<file path="src/rtl/rx_iq_frame_buf.sv">
`timescale 1ns/1ps
// ---------------------------------------------------------------------------
// rx_iq_frame_buf
//
// RX sample front end. It takes raw ADC I/Q words and widens each rail from
// IN_W to OUT_W bits. The widened samples go into a FIFO of DEPTH entries and
// leave it on a valid/ready stream. The stream is tagged with start-of-frame
// and end-of-frame markers every FRAME_LEN samples.
//
// Optional build macro:
//   RX_LEFT_JUSTIFY_EN  when defined, each rail is left-justified:
//                       {sample, zeros}, for full-scale output.
//                       When undefined, each rail is sign-extended.
//
// Ports:
//   i_clk      sample clock, the only clock
//   i_rst_n    asynchronous active-low reset (async assert, sync release)
//   i_en       capture enable
//   i_clr      synchronous pulse that clears o_ovf
//   i_in_i     ADC I sample, two's complement, IN_W bits
//   i_in_q     ADC Q sample, two's complement, IN_W bits
//   i_in_vld   input sample valid; the input has no backpressure
//   o_out_i    widened I sample, OUT_W bits
//   o_out_q    widened Q sample, OUT_W bits
//   o_out_vld  output valid
//   i_out_rdy  downstream ready; a transfer happens on o_out_vld && i_out_rdy
//   o_sof      first sample of a frame (qualified by o_out_vld)
//   o_eof      last sample of a frame, or last sample of a truncated frame
//   o_ovf      sticky overflow flag, set when a sample is dropped
//   o_level    FIFO occupancy, 0..DEPTH (this count includes the output stage)
//   o_busy     high whenever the controller is not IDLE
// ---------------------------------------------------------------------------
module rx_iq_frame_buf #(
    parameter int IN_W      = 12,
    parameter int OUT_W     = 16,
    parameter int DEPTH     = 64,
    parameter int FRAME_LEN = 256
) (
    input  logic                     i_clk,
    input  logic                     i_rst_n,
    input  logic                     i_en,
    input  logic                     i_clr,
    input  logic [IN_W-1:0]          i_in_i,
    input  logic [IN_W-1:0]          i_in_q,
    input  logic                     i_in_vld,
    output logic [OUT_W-1:0]         o_out_i,
    output logic [OUT_W-1:0]         o_out_q,
    output logic                     o_out_vld,
    input  logic                     i_out_rdy,
    output logic                     o_sof,
    output logic                     o_eof,
    output logic                     o_ovf,
    output logic [$clog2(DEPTH):0]   o_level,
    output logic                     o_busy
);

    localparam int AW = $clog2(DEPTH);
    localparam int LW = AW + 1;
    localparam int FW = $clog2(FRAME_LEN);
    localparam int EW = 2 + 2 * OUT_W;   // {sof, eof, I, Q}

    typedef enum logic [1:0] {
        ST_IDLE  = 2'd0,
        ST_ARMED = 2'd1,
        ST_RUN   = 2'd2,
        ST_DRAIN = 2'd3
    } state_t;

    state_t state_reg;
    logic   busy_reg;

    // -----------------------------------------------------------------------
    // Widening. Both rails go through the same generated path.
    // -----------------------------------------------------------------------
    logic [IN_W-1:0]  raw_rail  [2];
    logic [OUT_W-1:0] wide_rail [2];

    assign raw_rail[0] = i_in_i;
    assign raw_rail[1] = i_in_q;

    for (genvar gi = 0; gi < 2; gi++) begin : g_widen
`ifdef RX_LEFT_JUSTIFY_EN
        // Place the sample in the MSBs and zero-fill the LSBs.
        assign wide_rail[gi] = OUT_W'(raw_rail[gi]) << (OUT_W - IN_W);
`else
        // Sign-extend the two's complement sample into the wider word.
        assign wide_rail[gi] = OUT_W'($signed(raw_rail[gi]));
`endif
    end

    // -----------------------------------------------------------------------
    // FIFO storage. The registered output stage holds the head entry. The RAM
    // holds the entries queued behind the head. o_level counts both, so the
    // RAM never has to hold more than DEPTH-1 entries.
    // -----------------------------------------------------------------------
    logic [EW-1:0]    mem [DEPTH];
    logic [AW-1:0]    wr_ptr_reg;
    logic [AW-1:0]    rd_ptr_reg;
    logic [LW-1:0]    mem_cnt_reg;
    logic [LW-1:0]    level_reg;
    logic             ovf_reg;
    logic [FW-1:0]    fcnt_reg;

    logic             out_vld_reg;
    logic             out_sof_reg;
    logic             out_eof_reg;
    logic [OUT_W-1:0] out_i_reg;
    logic [OUT_W-1:0] out_q_reg;

    logic             wr_state_ok;
    logic             rd_fire;
    logic             full;
    logic             wr_fire;
    logic             ovf_event;
    logic             out_free;
    logic             load_from_mem;
    logic             load_bypass;
    logic             mem_wr;
    logic             wr_sof;
    logic             wr_eof;
    logic [EW-1:0]    wr_word;
    logic             drain_done;

    // Writes are only accepted while armed or running, and only with i_en high.
    // In RUN the cycle where i_en drops never writes.
    assign wr_state_ok = i_en && i_in_vld &&
                         ((state_reg == ST_ARMED) || (state_reg == ST_RUN));
    assign rd_fire     = out_vld_reg && i_out_rdy;
    assign full        = (level_reg == LW'(DEPTH));

    // When the FIFO is full, a read in the same cycle frees a slot, so the
    // write is still accepted.
    assign wr_fire     = wr_state_ok && (!full || rd_fire);
    assign ovf_event   = wr_state_ok && full && !rd_fire;

    assign wr_sof      = (fcnt_reg == '0);
    assign wr_eof      = (fcnt_reg == FW'(FRAME_LEN - 1));
    assign wr_word     = {wr_sof, wr_eof, wide_rail[0], wide_rail[1]};

    // The output stage can take a new entry when it is empty or being read.
    // The RAM has priority. A new sample skips the RAM only when the RAM is
    // empty, which gives one-cycle latency through an empty FIFO.
    assign out_free      = !out_vld_reg || rd_fire;
    assign load_from_mem = out_free && (mem_cnt_reg != '0);
    assign load_bypass   = out_free && (mem_cnt_reg == '0) && wr_fire;
    assign mem_wr        = wr_fire && !load_bypass;

    assign drain_done    = (state_reg == ST_DRAIN) && (level_reg == '0);

    // RAM write port. It has no reset, so it can map onto block RAM.
    always_ff @(posedge i_clk) begin
        if (mem_wr) begin
            mem[wr_ptr_reg] <= wr_word;
        end
    end

    // Pointers, occupancy, output stage, overflow flag and frame counter.
    always_ff @(posedge i_clk or negedge i_rst_n) begin
        if (!i_rst_n) begin
            wr_ptr_reg  <= '0;
            rd_ptr_reg  <= '0;
            mem_cnt_reg <= '0;
            level_reg   <= '0;
            ovf_reg     <= 1'b0;
            fcnt_reg    <= '0;
            out_vld_reg <= 1'b0;
            out_sof_reg <= 1'b0;
            out_eof_reg <= 1'b0;
            out_i_reg   <= '0;
            out_q_reg   <= '0;
        end else begin
            if (mem_wr) begin
                wr_ptr_reg <= wr_ptr_reg + AW'(1);
            end

            // Registered read from the RAM into the output stage.
            if (load_from_mem) begin
                {out_sof_reg, out_eof_reg, out_i_reg, out_q_reg} <= mem[rd_ptr_reg];
                rd_ptr_reg  <= rd_ptr_reg + AW'(1);
                out_vld_reg <= 1'b1;
            end else if (load_bypass) begin
                {out_sof_reg, out_eof_reg, out_i_reg, out_q_reg} <= wr_word;
                out_vld_reg <= 1'b1;
            end else if (rd_fire) begin
                out_vld_reg <= 1'b0;
            end

            unique case ({mem_wr, load_from_mem})
                2'b10:   mem_cnt_reg <= mem_cnt_reg + LW'(1);
                2'b01:   mem_cnt_reg <= mem_cnt_reg - LW'(1);
                default: mem_cnt_reg <= mem_cnt_reg;
            endcase

            unique case ({wr_fire, rd_fire})
                2'b10:   level_reg <= level_reg + LW'(1);
                2'b01:   level_reg <= level_reg - LW'(1);
                default: level_reg <= level_reg;
            endcase

            // A new overflow beats a clear in the same cycle.
            if (ovf_event) begin
                ovf_reg <= 1'b1;
            end else if (i_clr) begin
                ovf_reg <= 1'b0;
            end

            // The frame counter restarts whenever the controller finishes a
            // drain or is idle, so every run starts on a fresh frame.
            if ((state_reg == ST_IDLE) || drain_done) begin
                fcnt_reg <= '0;
            end else if (wr_fire) begin
                if (fcnt_reg == FW'(FRAME_LEN - 1)) begin
                    fcnt_reg <= '0;
                end else begin
                    fcnt_reg <= fcnt_reg + FW'(1);
                end
            end
        end
    end

    // -----------------------------------------------------------------------
    // Capture controller.
    //   IDLE  -> ARMED  when i_en goes high
    //   ARMED -> RUN    on the first valid sample (that sample is written)
    //   ARMED -> IDLE   when i_en drops
    //   RUN   -> DRAIN  when i_en drops
    //   DRAIN -> IDLE   once the FIFO is empty; i_en is ignored until then
    // -----------------------------------------------------------------------
    always_ff @(posedge i_clk or negedge i_rst_n) begin
        if (!i_rst_n) begin
            state_reg <= ST_IDLE;
            busy_reg  <= 1'b0;
        end else begin
            unique case (state_reg)
                ST_IDLE: begin
                    if (i_en) begin
                        state_reg <= ST_ARMED;
                        busy_reg  <= 1'b1;
                    end
                end
                ST_ARMED: begin
                    if (!i_en) begin
                        state_reg <= ST_IDLE;
                        busy_reg  <= 1'b0;
                    end else if (i_in_vld) begin
                        state_reg <= ST_RUN;
                    end
                end
                ST_RUN: begin
                    if (!i_en) begin
                        state_reg <= ST_DRAIN;
                    end
                end
                ST_DRAIN: begin
                    if (level_reg == '0) begin
                        state_reg <= ST_IDLE;
                        busy_reg  <= 1'b0;
                    end
                end
                default: begin
                    state_reg <= ST_IDLE;
                    busy_reg  <= 1'b0;
                end
            endcase
        end
    end

    // -----------------------------------------------------------------------
    // Outputs
    // -----------------------------------------------------------------------
    assign o_out_i   = out_i_reg;
    assign o_out_q   = out_q_reg;
    assign o_out_vld = out_vld_reg;
    assign o_sof     = out_sof_reg;
    // A truncated frame still ends with eof: the last entry left during a
    // drain is marked as the end of the frame.
    assign o_eof     = out_eof_reg ||
                       ((state_reg == ST_DRAIN) && (level_reg == LW'(1)) && out_vld_reg);
    assign o_ovf     = ovf_reg;
    assign o_level   = level_reg;
    assign o_busy    = busy_reg;

endmodule

</file>
<file path="config.mk">
export PLATFORM = asap7
export DESIGN_NAME = rx_iq_frame_buf
export DESIGN_NICKNAME = d
export VERILOG_FILES = /design/src/rtl/rx_iq_frame_buf.sv
export SDC_FILE = /design/constraint.sdc
export NUM_CORES = 2
export LEC_CHECK = 0
export ABC_AREA = 0
export BUFFER_PORTS_ARGS = -buffer_cell BUFx4_ASAP7_75t_R
export CORE_MARGIN = 0.5
export CORE_UTILIZATION = 50
export CORNER = TC
export CTS_BUF_LIST = BUFx8_ASAP7_75t_R
export CTS_CLUSTER_SIZE = 20
export DETAILED_ROUTE_END_ITERATION = 7
export PLACE_DENSITY_LB_ADDON = 0.08
export SLEW_MARGIN = 20
export SYNTH_ARGS = -nofsm -noshare
export SYNTH_HDL_FRONTEND = slang
export SYNTH_SLANG_ARGS = --single-unit
</file>
<file path="constraint.sdc">
# times in ps, capacitances in fF
create_clock -name i_clk -period 425 [get_ports i_clk]
set_input_delay 85 -clock i_clk [delete_from_list [all_inputs] [get_ports i_clk]]
set_output_delay 85 -clock i_clk [all_outputs]
set_load 1 [all_outputs]
</file>
<file path="asap7_excerpts/config.mk">
# Some lines of asap7/config.mk
# The design's config.mk overrides what is set with ?=.
export DONT_USE_CELLS          = *x1p*_ASAP7* *xp*_ASAP7*
export DONT_USE_CELLS          += SDF* ICG*
export MIN_ROUTING_LAYER       ?= M2
export MIN_CLK_ROUTING_LAYER   ?= M4
export MAX_ROUTING_LAYER       ?= M7
</file>
<file path="asap7_excerpts/tech.lef">
# Some lines of asap7/lef/asap7_tech_1x_201209.lef
LAYER M1
  TYPE ROUTING ;
  DIRECTION VERTICAL ;
  PITCH 0.036 ;
  WIDTH 0.018 ;
END M1
LAYER M2
  TYPE ROUTING ;
  DIRECTION HORIZONTAL ;
  WIDTH 0.018 ;
  PITCH 0.045 0.036 ;
END M2
LAYER M3
  TYPE ROUTING ;
  DIRECTION VERTICAL ;
  PITCH 0.036 ;
  WIDTH 0.018 ;
END M3
LAYER M4
  TYPE ROUTING ;
  DIRECTION HORIZONTAL ;
  PITCH 0.048 ;
  WIDTH 0.024 ;
END M4
LAYER M5
  TYPE ROUTING ;
  DIRECTION VERTICAL ;
  PITCH 0.048 ;
  WIDTH 0.024 ;
END M5
LAYER M6
  TYPE ROUTING ;
  DIRECTION HORIZONTAL ;
  PITCH 0.064 ;
  WIDTH 0.032 ;
END M6
LAYER M7
  TYPE ROUTING ;
  DIRECTION VERTICAL ;
  PITCH 0.064 ;
  WIDTH 0.032 ;
  TYPE ROUTING ;
  DIRECTION VERTICAL ;
END M7
# Some lines of asap7/lef/asap7sc7p5t_28_R_1x_220121a.lef
SITE asap7sc7p5t
  CLASS CORE ;
  SIZE 0.054 BY 0.270 ;
END asap7sc7p5t
</file>
<file path="asap7_excerpts/setRC.tcl">
# Some lines of asap7/setRC.tcl
# kohm/um and fF/um, for estimates until the routed wires are extracted.
set_layer_rc -layer M2 -resistance 4.62311E-02 -capacitance 1.84542E-01
set_layer_rc -layer M3 -resistance 3.63251E-02 -capacitance 1.53955E-01
set_layer_rc -layer M4 -resistance 2.03083E-02 -capacitance 1.89434E-01
set_layer_rc -layer M5 -resistance 1.93005E-02 -capacitance 1.71593E-01
set_layer_rc -layer M6 -resistance 1.18619E-02 -capacitance 1.76146E-01
set_layer_rc -layer M7 -resistance 1.25311E-02 -capacitance 1.47030E-01
set_wire_rc -signal -resistance 3.23151E-02 -capacitance 1.73323E-01
set_wire_rc -clock -resistance 5.13971E-02 -capacitance 1.44549E-01
</file>
<file path="asap7_excerpts/cells.lib">
/* Parts of the Liberty data used for synthesis and timing (excerpt, values as in the source). It
   holds, for a selection of cell families, the type with the most instances after synthesis. Some
   cells of the worst setup path after layout are included. Some of that path's arcs have their
   delay table, with only the index points near the path's slews and loads. Where several tables fit
   an arc's edges, the slowest sets its delay; tables that set no delay on this path are left out.
   Units and nominal conditions, the same in each file, are given once. Everything else is left out.
   */
/* asap7/lib/NLDM/asap7sc7p5t_AO_RVT_TT_nldm_211120.lib.gz */
library (asap7sc7p5t_AO_RVT_TT_nldm_211120) {
  delay_model : table_lookup;
  capacitive_load_unit (1,ff);
  leakage_power_unit : "1pW";
  time_unit : "1ps";
  voltage_unit : "1V";
  input_threshold_pct_fall : 50;
  input_threshold_pct_rise : 50;
  nom_temperature : 25;
  nom_voltage : 0.7;
  output_threshold_pct_fall : 50;
  output_threshold_pct_rise : 50;
  slew_lower_threshold_pct_fall : 10;
  slew_lower_threshold_pct_rise : 10;
  slew_upper_threshold_pct_fall : 90;
  slew_upper_threshold_pct_rise : 90;
  operating_conditions (PVT_0P7V_25C) {
    process : 1;
    temperature : 25;
    voltage : 0.7;
  }
  lu_table_template (delay_template_7x7_x1) {
    variable_1 : input_net_transition;
    variable_2 : total_output_net_capacitance;
  }
  cell (AO21x1_ASAP7_75t_R) {
    area : 0.08748;
    leakage_power () {
      value : 121.333;
    }
    pin (Y) {
      direction : output;
      function : "(A1 * A2) + (B)";
      max_capacitance : 46.08;
    }
    pin (A1) {
      direction : input;
      capacitance : 0.556025;
    }
    pin (A2) {
      direction : input;
      capacitance : 0.57002;
    }
    pin (B) {
      direction : input;
      capacitance : 0.570737;
    }
  }
  cell (AO21x2_ASAP7_75t_R) {
    area : 0.10206;
    pin (Y) {
      direction : output;
      function : "(A1 * A2) + (B)";
      max_capacitance : 92.16;
      timing () {
        related_pin : "B";
        timing_sense : positive_unate;
        timing_type : combinational;
        when : "(!A1 * A2)";
        cell_fall (delay_template_7x7_x1) {
          index_1 ("10, 20");
          index_2 ("2.88, 5.76");
          values ( \
            "30.1124, 35.8648", \
            "32.6963, 38.4512" \
          );
        }
      }
    }
    pin (A1) {
      direction : input;
      capacitance : 0.556339;
    }
    pin (A2) {
      direction : input;
      capacitance : 0.5718;
    }
    pin (B) {
      direction : input;
      capacitance : 0.572446;
    }
  }
}
/* asap7/lib/NLDM/asap7sc7p5t_INVBUF_RVT_TT_nldm_220122.lib.gz */
library (asap7sc7p5t_INVBUF_RVT_TT_nldm_211120) {
  cell (BUFx2_ASAP7_75t_R) {
    area : 0.0729;
    leakage_power () {
      value : 136.426;
    }
    pin (Y) {
      direction : output;
      function : "A";
      max_capacitance : 92.16;
    }
    pin (A) {
      direction : input;
      capacitance : 0.534279;
    }
  }
}
/* asap7/lib/NLDM/asap7sc7p5t_OA_RVT_TT_nldm_211120.lib.gz */
library (asap7sc7p5t_OA_RVT_TT_nldm_211120) {
  lu_table_template (delay_template_7x7_x1) {
    variable_1 : input_net_transition;
    variable_2 : total_output_net_capacitance;
  }
  cell (OA211x2_ASAP7_75t_R) {
    area : 0.11664;
    leakage_power () {
      value : 158.446;
    }
    pin (Y) {
      direction : output;
      function : "(A1 * B * C) + (A2 * B * C)";
      max_capacitance : 92.16;
      timing () {
        related_pin : "A2";
        timing_sense : positive_unate;
        timing_type : combinational;
        cell_fall (delay_template_7x7_x1) {
          index_1 ("10, 20, 40");
          index_2 ("1.44, 2.88, 5.76");
          values ( \
            "32.887, 36.8456, 43.1907", \
            "35.7935, 39.7477, 46.1009", \
            "42.454, 46.3592, 52.7151" \
          );
        }
      }
    }
    pin (A1) {
      direction : input;
      capacitance : 0.488092;
    }
    pin (A2) {
      direction : input;
      capacitance : 0.516908;
    }
    pin (B) {
      direction : input;
      capacitance : 0.393812;
    }
    pin (C) {
      direction : input;
      capacitance : 0.404454;
    }
  }
}
/* asap7/lib/NLDM/asap7sc7p5t_SEQ_RVT_TT_nldm_220123.lib */
library (asap7sc7p5t_SEQ_RVT_TT_nldm_220123) {
  lu_table_template (delay_template_7x7) {
    variable_1 : input_net_transition;
    variable_2 : total_output_net_capacitance;
  }
  cell (DFFASRHQNx1_ASAP7_75t_R) {
    area : 0.37908;
    pin (QN) {
      direction : output;
      function : "IQN";
      max_capacitance : 46.08;
      timing () {
        related_pin : "CLK";
        timing_sense : non_unate;
        timing_type : rising_edge;
        cell_fall (delay_template_7x7) {
          index_1 ("10, 20");
          index_2 ("1.44, 2.88");
          values ( \
            "59.8579, 68.9454", \
            "63.2169, 72.3062" \
          );
        }
      }
    }
    pin (CLK) {
      direction : input;
      capacitance : 0.462899;
    }
    pin (D) {
      direction : input;
      capacitance : 0.561679;
    }
    pin (RESETN) {
      direction : input;
      capacitance : 0.73979;
    }
    pin (SETN) {
      direction : input;
      capacitance : 1.07945;
    }
    ff (IQN,IQNN) {
      clear : "!SETN";
      clocked_on : "CLK";
      next_state : "!D";
      preset : "!RESETN";
    }
  }
  cell (DFFHQNx1_ASAP7_75t_R) {
    area : 0.2916;
    leakage_power () {
      value : 229.737;
    }
    pin (QN) {
      direction : output;
      function : "IQN";
      max_capacitance : 46.08;
    }
    pin (CLK) {
      direction : input;
      capacitance : 0.474736;
    }
    pin (D) {
      direction : input;
      capacitance : 0.558822;
    }
    ff (IQN,IQNN) {
      clocked_on : "CLK";
      next_state : "!D";
    }
  }
}
/* asap7/lib/NLDM/asap7sc7p5t_SIMPLE_RVT_TT_nldm_211120.lib.gz */
library (asap7sc7p5t_SIMPLE_RVT_TT_nldm_211120) {
  lu_table_template (delay_template_7x7_x1) {
    variable_1 : input_net_transition;
    variable_2 : total_output_net_capacitance;
  }
  cell (AND2x2_ASAP7_75t_R) {
    area : 0.08748;
    pin (Y) {
      direction : output;
      function : "(A * B)";
      max_capacitance : 92.16;
      timing () {
        related_pin : "A";
        timing_sense : positive_unate;
        timing_type : combinational;
        cell_fall (delay_template_7x7_x1) {
          index_1 ("40, 80");
          index_2 ("1.44, 2.88");
          values ( \
            "32.0602, 35.2617", \
            "42.0096, 45.4473" \
          );
        }
      }
    }
    pin (A) {
      direction : input;
      capacitance : 0.483326;
    }
    pin (B) {
      direction : input;
      capacitance : 0.526322;
    }
  }
  cell (NOR2x1_ASAP7_75t_R) {
    area : 0.08748;
    leakage_power () {
      value : 82.0628;
    }
    pin (Y) {
      direction : output;
      function : "(!A * !B)";
      max_capacitance : 46.08;
    }
    pin (A) {
      direction : input;
      capacitance : 1.00136;
    }
    pin (B) {
      direction : input;
      capacitance : 1.01718;
    }
  }
}
</file>
-- The excerpt's cells in the synthesized netlist
- cells by type (cell ; count ; area of all instances (sq um)):
    AO21x1 ; 2022 ; 176.885
    DFFHQNx1 ; 1664 ; 485.222
    NOR2x1 ; 1541 ; 134.807
    BUFx2 ; 754 ; 54.967
    OA211x2 ; 575 ; 67.068
    AND2x2 ; 388 ; 33.942
    DFFASRHQNx1 ; 65 ; 24.640
    other types (40) ; 2097 ; 185.487
    total ; 9106 ; 1163.017

-- Cell delays on the worst setup path of the routed design
Extracted parasitics: loads include the wires, and delays are computed at the effective capacitance, not at the whole load.
- path type: reg2reg
- clock arrival at the launching flip-flop: 118.7 ps
- arcs (cell ; arc ; edge in and out ; input wire delay (ps) ; input transition (ps) ; load (fF) ; cell delay (ps) ; output arrival (ps)):
    DFFASRHQNx1 ; CLK to QN ; rise to fall ; 0.0 ; 15.2 ; 2.82 ; 70.2 ; 188.9
    BUFx6f ; A to Y ; fall to fall ; 0.2 ; 38.0 ; 7.85 ; 29.6 ; 218.7
    BUFx6f ; A to Y ; fall to fall ; 2.4 ; 17.3 ; 24.67 ; 28.3 ; 249.5
    BUFx12f ; A to Y ; fall to fall ; 9.9 ; 47.6 ; 25.75 ; 30.5 ; 289.8
    AND2x2 ; A to Y ; fall to fall ; 19.7 ; 65.1 ; 0.71 ; 36.6 ; 346.1
    AO21x1 ; B to Y ; fall to fall ; 0.1 ; 9.6 ; 0.63 ; 21.6 ; 367.7
    AO22x1 ; B1 to Y ; fall to fall ; 0.0 ; 9.5 ; 0.81 ; 26.4 ; 394.1
    AO221x1 ; C to Y ; fall to fall ; 0.1 ; 12.6 ; 2.85 ; 40.3 ; 434.5
    OA211x2 ; A2 to Y ; fall to fall ; 0.9 ; 27.4 ; 1.68 ; 38.8 ; 474.2
    AO21x2 ; B to Y ; fall to fall ; 0.4 ; 16.6 ; 4.58 ; 34.2 ; 508.8
    AOI221x1 ; B1 to Y ; fall to rise ; 2.6 ; 26.1 ; 0.61 ; 17.2 ; 528.6
- arrival: 528.6 ps
- required time: 515.8 ps
- slack: -12.9 ps

==> flow_summary.json <==
{
  "r2r_cells": 10,
  "violations": "negative setup slack",
  "syn_avg_cell_area_um2": 0.128,
  "synth_area_leaders": "DFFHQNx1, AO21x1, NOR2x1, OA211x2, BUFx2",
  "clk_latency_ps": 121,
  "core_area_um2": 2310,
  "antenna_left": 0,
  "synth_cell_types": 47,
  "synth_top_area_share_pct": 41.7,
  "design_area_um2": 1240,
  "setup_viol": 9,
  "synth_simple_gate_area_share_pct": 22.4,
  "r2r_start": "rd_ptr_reg[0]",
  "final_layout_size_suffix_gt1_share_pct": 24.1,
  "syn2layout_area_growth_pct": 6.51,
  "wl_per_cell_um": 3.18,
  "die_area_um2": 2420,
  "hp-class": "primary input to asynchronous set/reset pin",
  "first_pass_iters": 4,
  "whs_ps": 20.9,
  "place_area_um2": 1180,
  "hpwl_um": 20200,
  "vias": 81600,
  "grt_usage_pct": 14.8,
  "tritoncts": "built",
  "tightest_slew_ps": 244,
  "grt_pass1_wl_um": 43800,
  "fin_nets": 9159,
  "fin_crit_sh_pct": 103,
  "ys_seq_area_share_pct": 43.8,
  "num_io_pins": 74,
  "grt.overflow.total": 0,
  "finalMaxSlewViolations": 0,
  "relSlewSlack_pct": 23.7,
  "grt_pass1_vias": 69300,
  "startpoint_type": "flop",
  "crit_required_ps": 516,
  "clockBufferDepth": 3,
  "largest_reg_flops": 1664,
  "max_freq_mhz": 2280,
  "die_x_um": 49.2,
  "htree_num_levels": 4,
  "critPathKind": "flop to flop",
  "period_minus_slack_ps": 438,
  "pwr_density_cell_nw_per_um2": 15900,
  "synthAdderAreaFrac_pct": 0.0176,
  "gp_congestion": 0.602,
  "cap_violations": 0,
  "finalWirelength_um": 30900,
  "cp-end-kind": "flop",
  "crit_fanout": 33,
  "cts_root_buf": "BUFx8",
  "rsz0062_at_grt": "yes",
  "largest_register": "mem",
  "r2r_end": "o_out_q[2]",
  "status": "finished with violations",
  "numCtsBuffers": 206,
  "yosysTopAreaCell": "DFFHQNx1",
  "arrival_ps": 529,
  "synth_compound_area_share_pct": 25.6,
  "dr.first_iter.drc_count": 2076,
  "hold_viol_final": 0,
  "setup_slack_ps": -12.9,
  "vdd.ir_drop.worst_mv": 5.61,
  "drc": 0,
  "skew_ps": 11.1,
  "ys_seq_elements": 1729,
  "clock-sinks": 1729,
  "cts.clk_slew.worst_paths_ps": 16,
  "synth-xor-area-share_pct": 0.386,
  "viasPerCell": 8.38,
  "placementRows": 178,
  "syn_area_um2": 1160,
  "synth_comb_area_leader": "compound AO/OA/AOI/OAI gates",
  "ys.flop_type": "DFFHQNx1",
  "rrSetupSlack_ps": -13,
  "p_leak_nw": 1200,
  "syn_inst": 9106,
  "die_height_um": 49.2,
  "antenna-diode-count": 0,
  "initial_core_util_pct": 50.2,
  "synthArstFlopShare_pct": 3.76,
  "grt_max_degree": 64,
  "ys_warn_count": 1,
  "fin_util_pct": 53.5,
  "portBuffers": 73
}
how the worst max path moves through the flow:
stage                        startpoint             end  slack [ps]  depth (start not counted)
after floorplan              o_level[2]  mem_cnt_reg[4]          28                          9
after global placement    rd_ptr_reg[1]      o_out_q[4]         -13                         10
after detailed placement  rd_ptr_reg[1]      o_out_q[4]         -12                         10
after CTS                 rd_ptr_reg[1]     o_out_i[14]           1                         10
after global routing      rd_ptr_reg[0]      o_out_i[4]         -10                         11
final                     rd_ptr_reg[0]      o_out_q[2]         -13                         10
logic make-up after synthesis:
family,after synthesis
compound gates,3039
xor+xnor,28
fa+ha+maj,1
buf+inv,1373
flops,1729
other cells,1
simple gates,2935
timing repair:
action / 4_1_cts / 5_1_grt
hold buffers: 7 / 0
setup buffers: 7 / 17
endpoints found under the hold margin: 29 / 0
pin swaps: 3 / 21
endpoints found under the setup margin: 13 / 26
cloned: 0 / 2
resized for setup: 4 / 42
final cells by class:
| class | count | area, um^2 |
|---|---|---|
| clock buffers | 257 | 45.0 |
| well taps | 446 | 13.0 |
| multi-input cells | 6003 | 563 |
| repair buffers | 649 | 78.3 |
| fillers | 11800 | 1080 |
| flip-flops and latches | 1729 | 510 |
| inverters | 474 | 21.0 |
| tie cells | 65 | 2.84 |
| clock inverters | 112 | 5.57 |
worst max-delay path, stage by stage, from the launching register on:
cell	delay, ps
DFFASRHQNx1	70
BUFx6f	30
BUFx6f	28
BUFx12f	30
AND2x2	37
AO21x1	22
AO22x1	26
AO221x1	40
OA211x2	39
AO21x2	34
AOI221x1	17
cell usage in the layout, fill, tap and decap left out, types with 6 or more instances in the layout:
| master | n |
|---|---|
| TIEHIx1 | 65 |
| AOI21x1 | 15 |
| XOR2x2 | 7 |
| AO33x2 | 10 |
| OR3x1 | 203 |
| BUFx6f | 268 |
| AOI211x1 | 14 |
| AO22x1 | 89 |
| AND2x2 | 385 |
| INVx2 | 14 |
| OA211x2 | 575 |
| BUFx3 | 266 |
| OA21x2 | 152 |
| AND2x4 | 37 |
| AND3x1 | 83 |
| DFFHQNx1 | 1664 |
| AO221x1 | 28 |
| AO222x2 | 6 |
| NOR2x1 | 1541 |
| XNOR2x2 | 21 |
| DFFASRHQNx1 | 65 |
| OR4x1 | 46 |
| AND4x1 | 16 |
| BUFx10 | 19 |
| BUFx12f | 11 |
| AO21x1 | 2020 |
| INVx3 | 7 |
| OAI21x1 | 97 |
| NAND2x1 | 529 |
| BUFx2 | 7 |
| BUFx4 | 73 |
| BUFx8 | 257 |
| INVx1 | 557 |
| OA33x2 | 11 |
| OR2x2 | 81 |
cell usage after synthesis (4+ instances only):
master	count
AND2x2	388
AND2x4	34
AND3x1	83
AND4x1	16
AO21x1	2022
AO221x1	28
AO222x2	6
AO22x1	89
AO32x1	5
AO33x2	10
AOI211x1	14
AOI21x1	15
AOI221x1	5
AOI22x1	4
BUFx2	754
BUFx3	116
BUFx6f	22
DFFASRHQNx1	65
DFFHQNx1	1664
INVx1	474
NAND2x1	529
NOR2x1	1541
OA211x2	575
OA21x2	152
OA33x2	11
OAI21x1	97
OR2x2	81
OR3x1	207
OR4x1	46
XNOR2x2	21
XOR2x2	7
stage by stage:
| step | TNS [ps] | instances | power, mW | worst slack, ps |
|---|---|---|---|---|
| floorplan | 0 | 9170 | 14.1 | 28.0 |
| global placement | -38.1 | 9333 | 15.7 | -13.5 |
| detailed placement | -25.6 | 9333 | 15.8 | -11.7 |
| CTS | 0 | 9716 | 19.5 | 1.29 |
| global route | -47.7 | 9735 | 20.2 | -9.72 |
| finish | -46.7 | 9735 | 19.7 | -12.9 |
power breakdown:
group,internal [mW],total [mW],switching [mW],leakage (nW)
registers,6.97,7.81,0.837,369
logic,4.01,8.01,4.00,769
clock network,2.09,3.85,1.76,65.4
metal layers:
metal	track usage, %	routed length (um)	up-vias
M1	-	-	30400
M7	0.0997	24	-
M3	27.6	13700	4826
M4	4.82	3860	441
M6	0.0968	21	4
M5	2.19	557	4
M2	38.1	12700	45900
No activity file was read; power rests on OpenSTA's default activity.
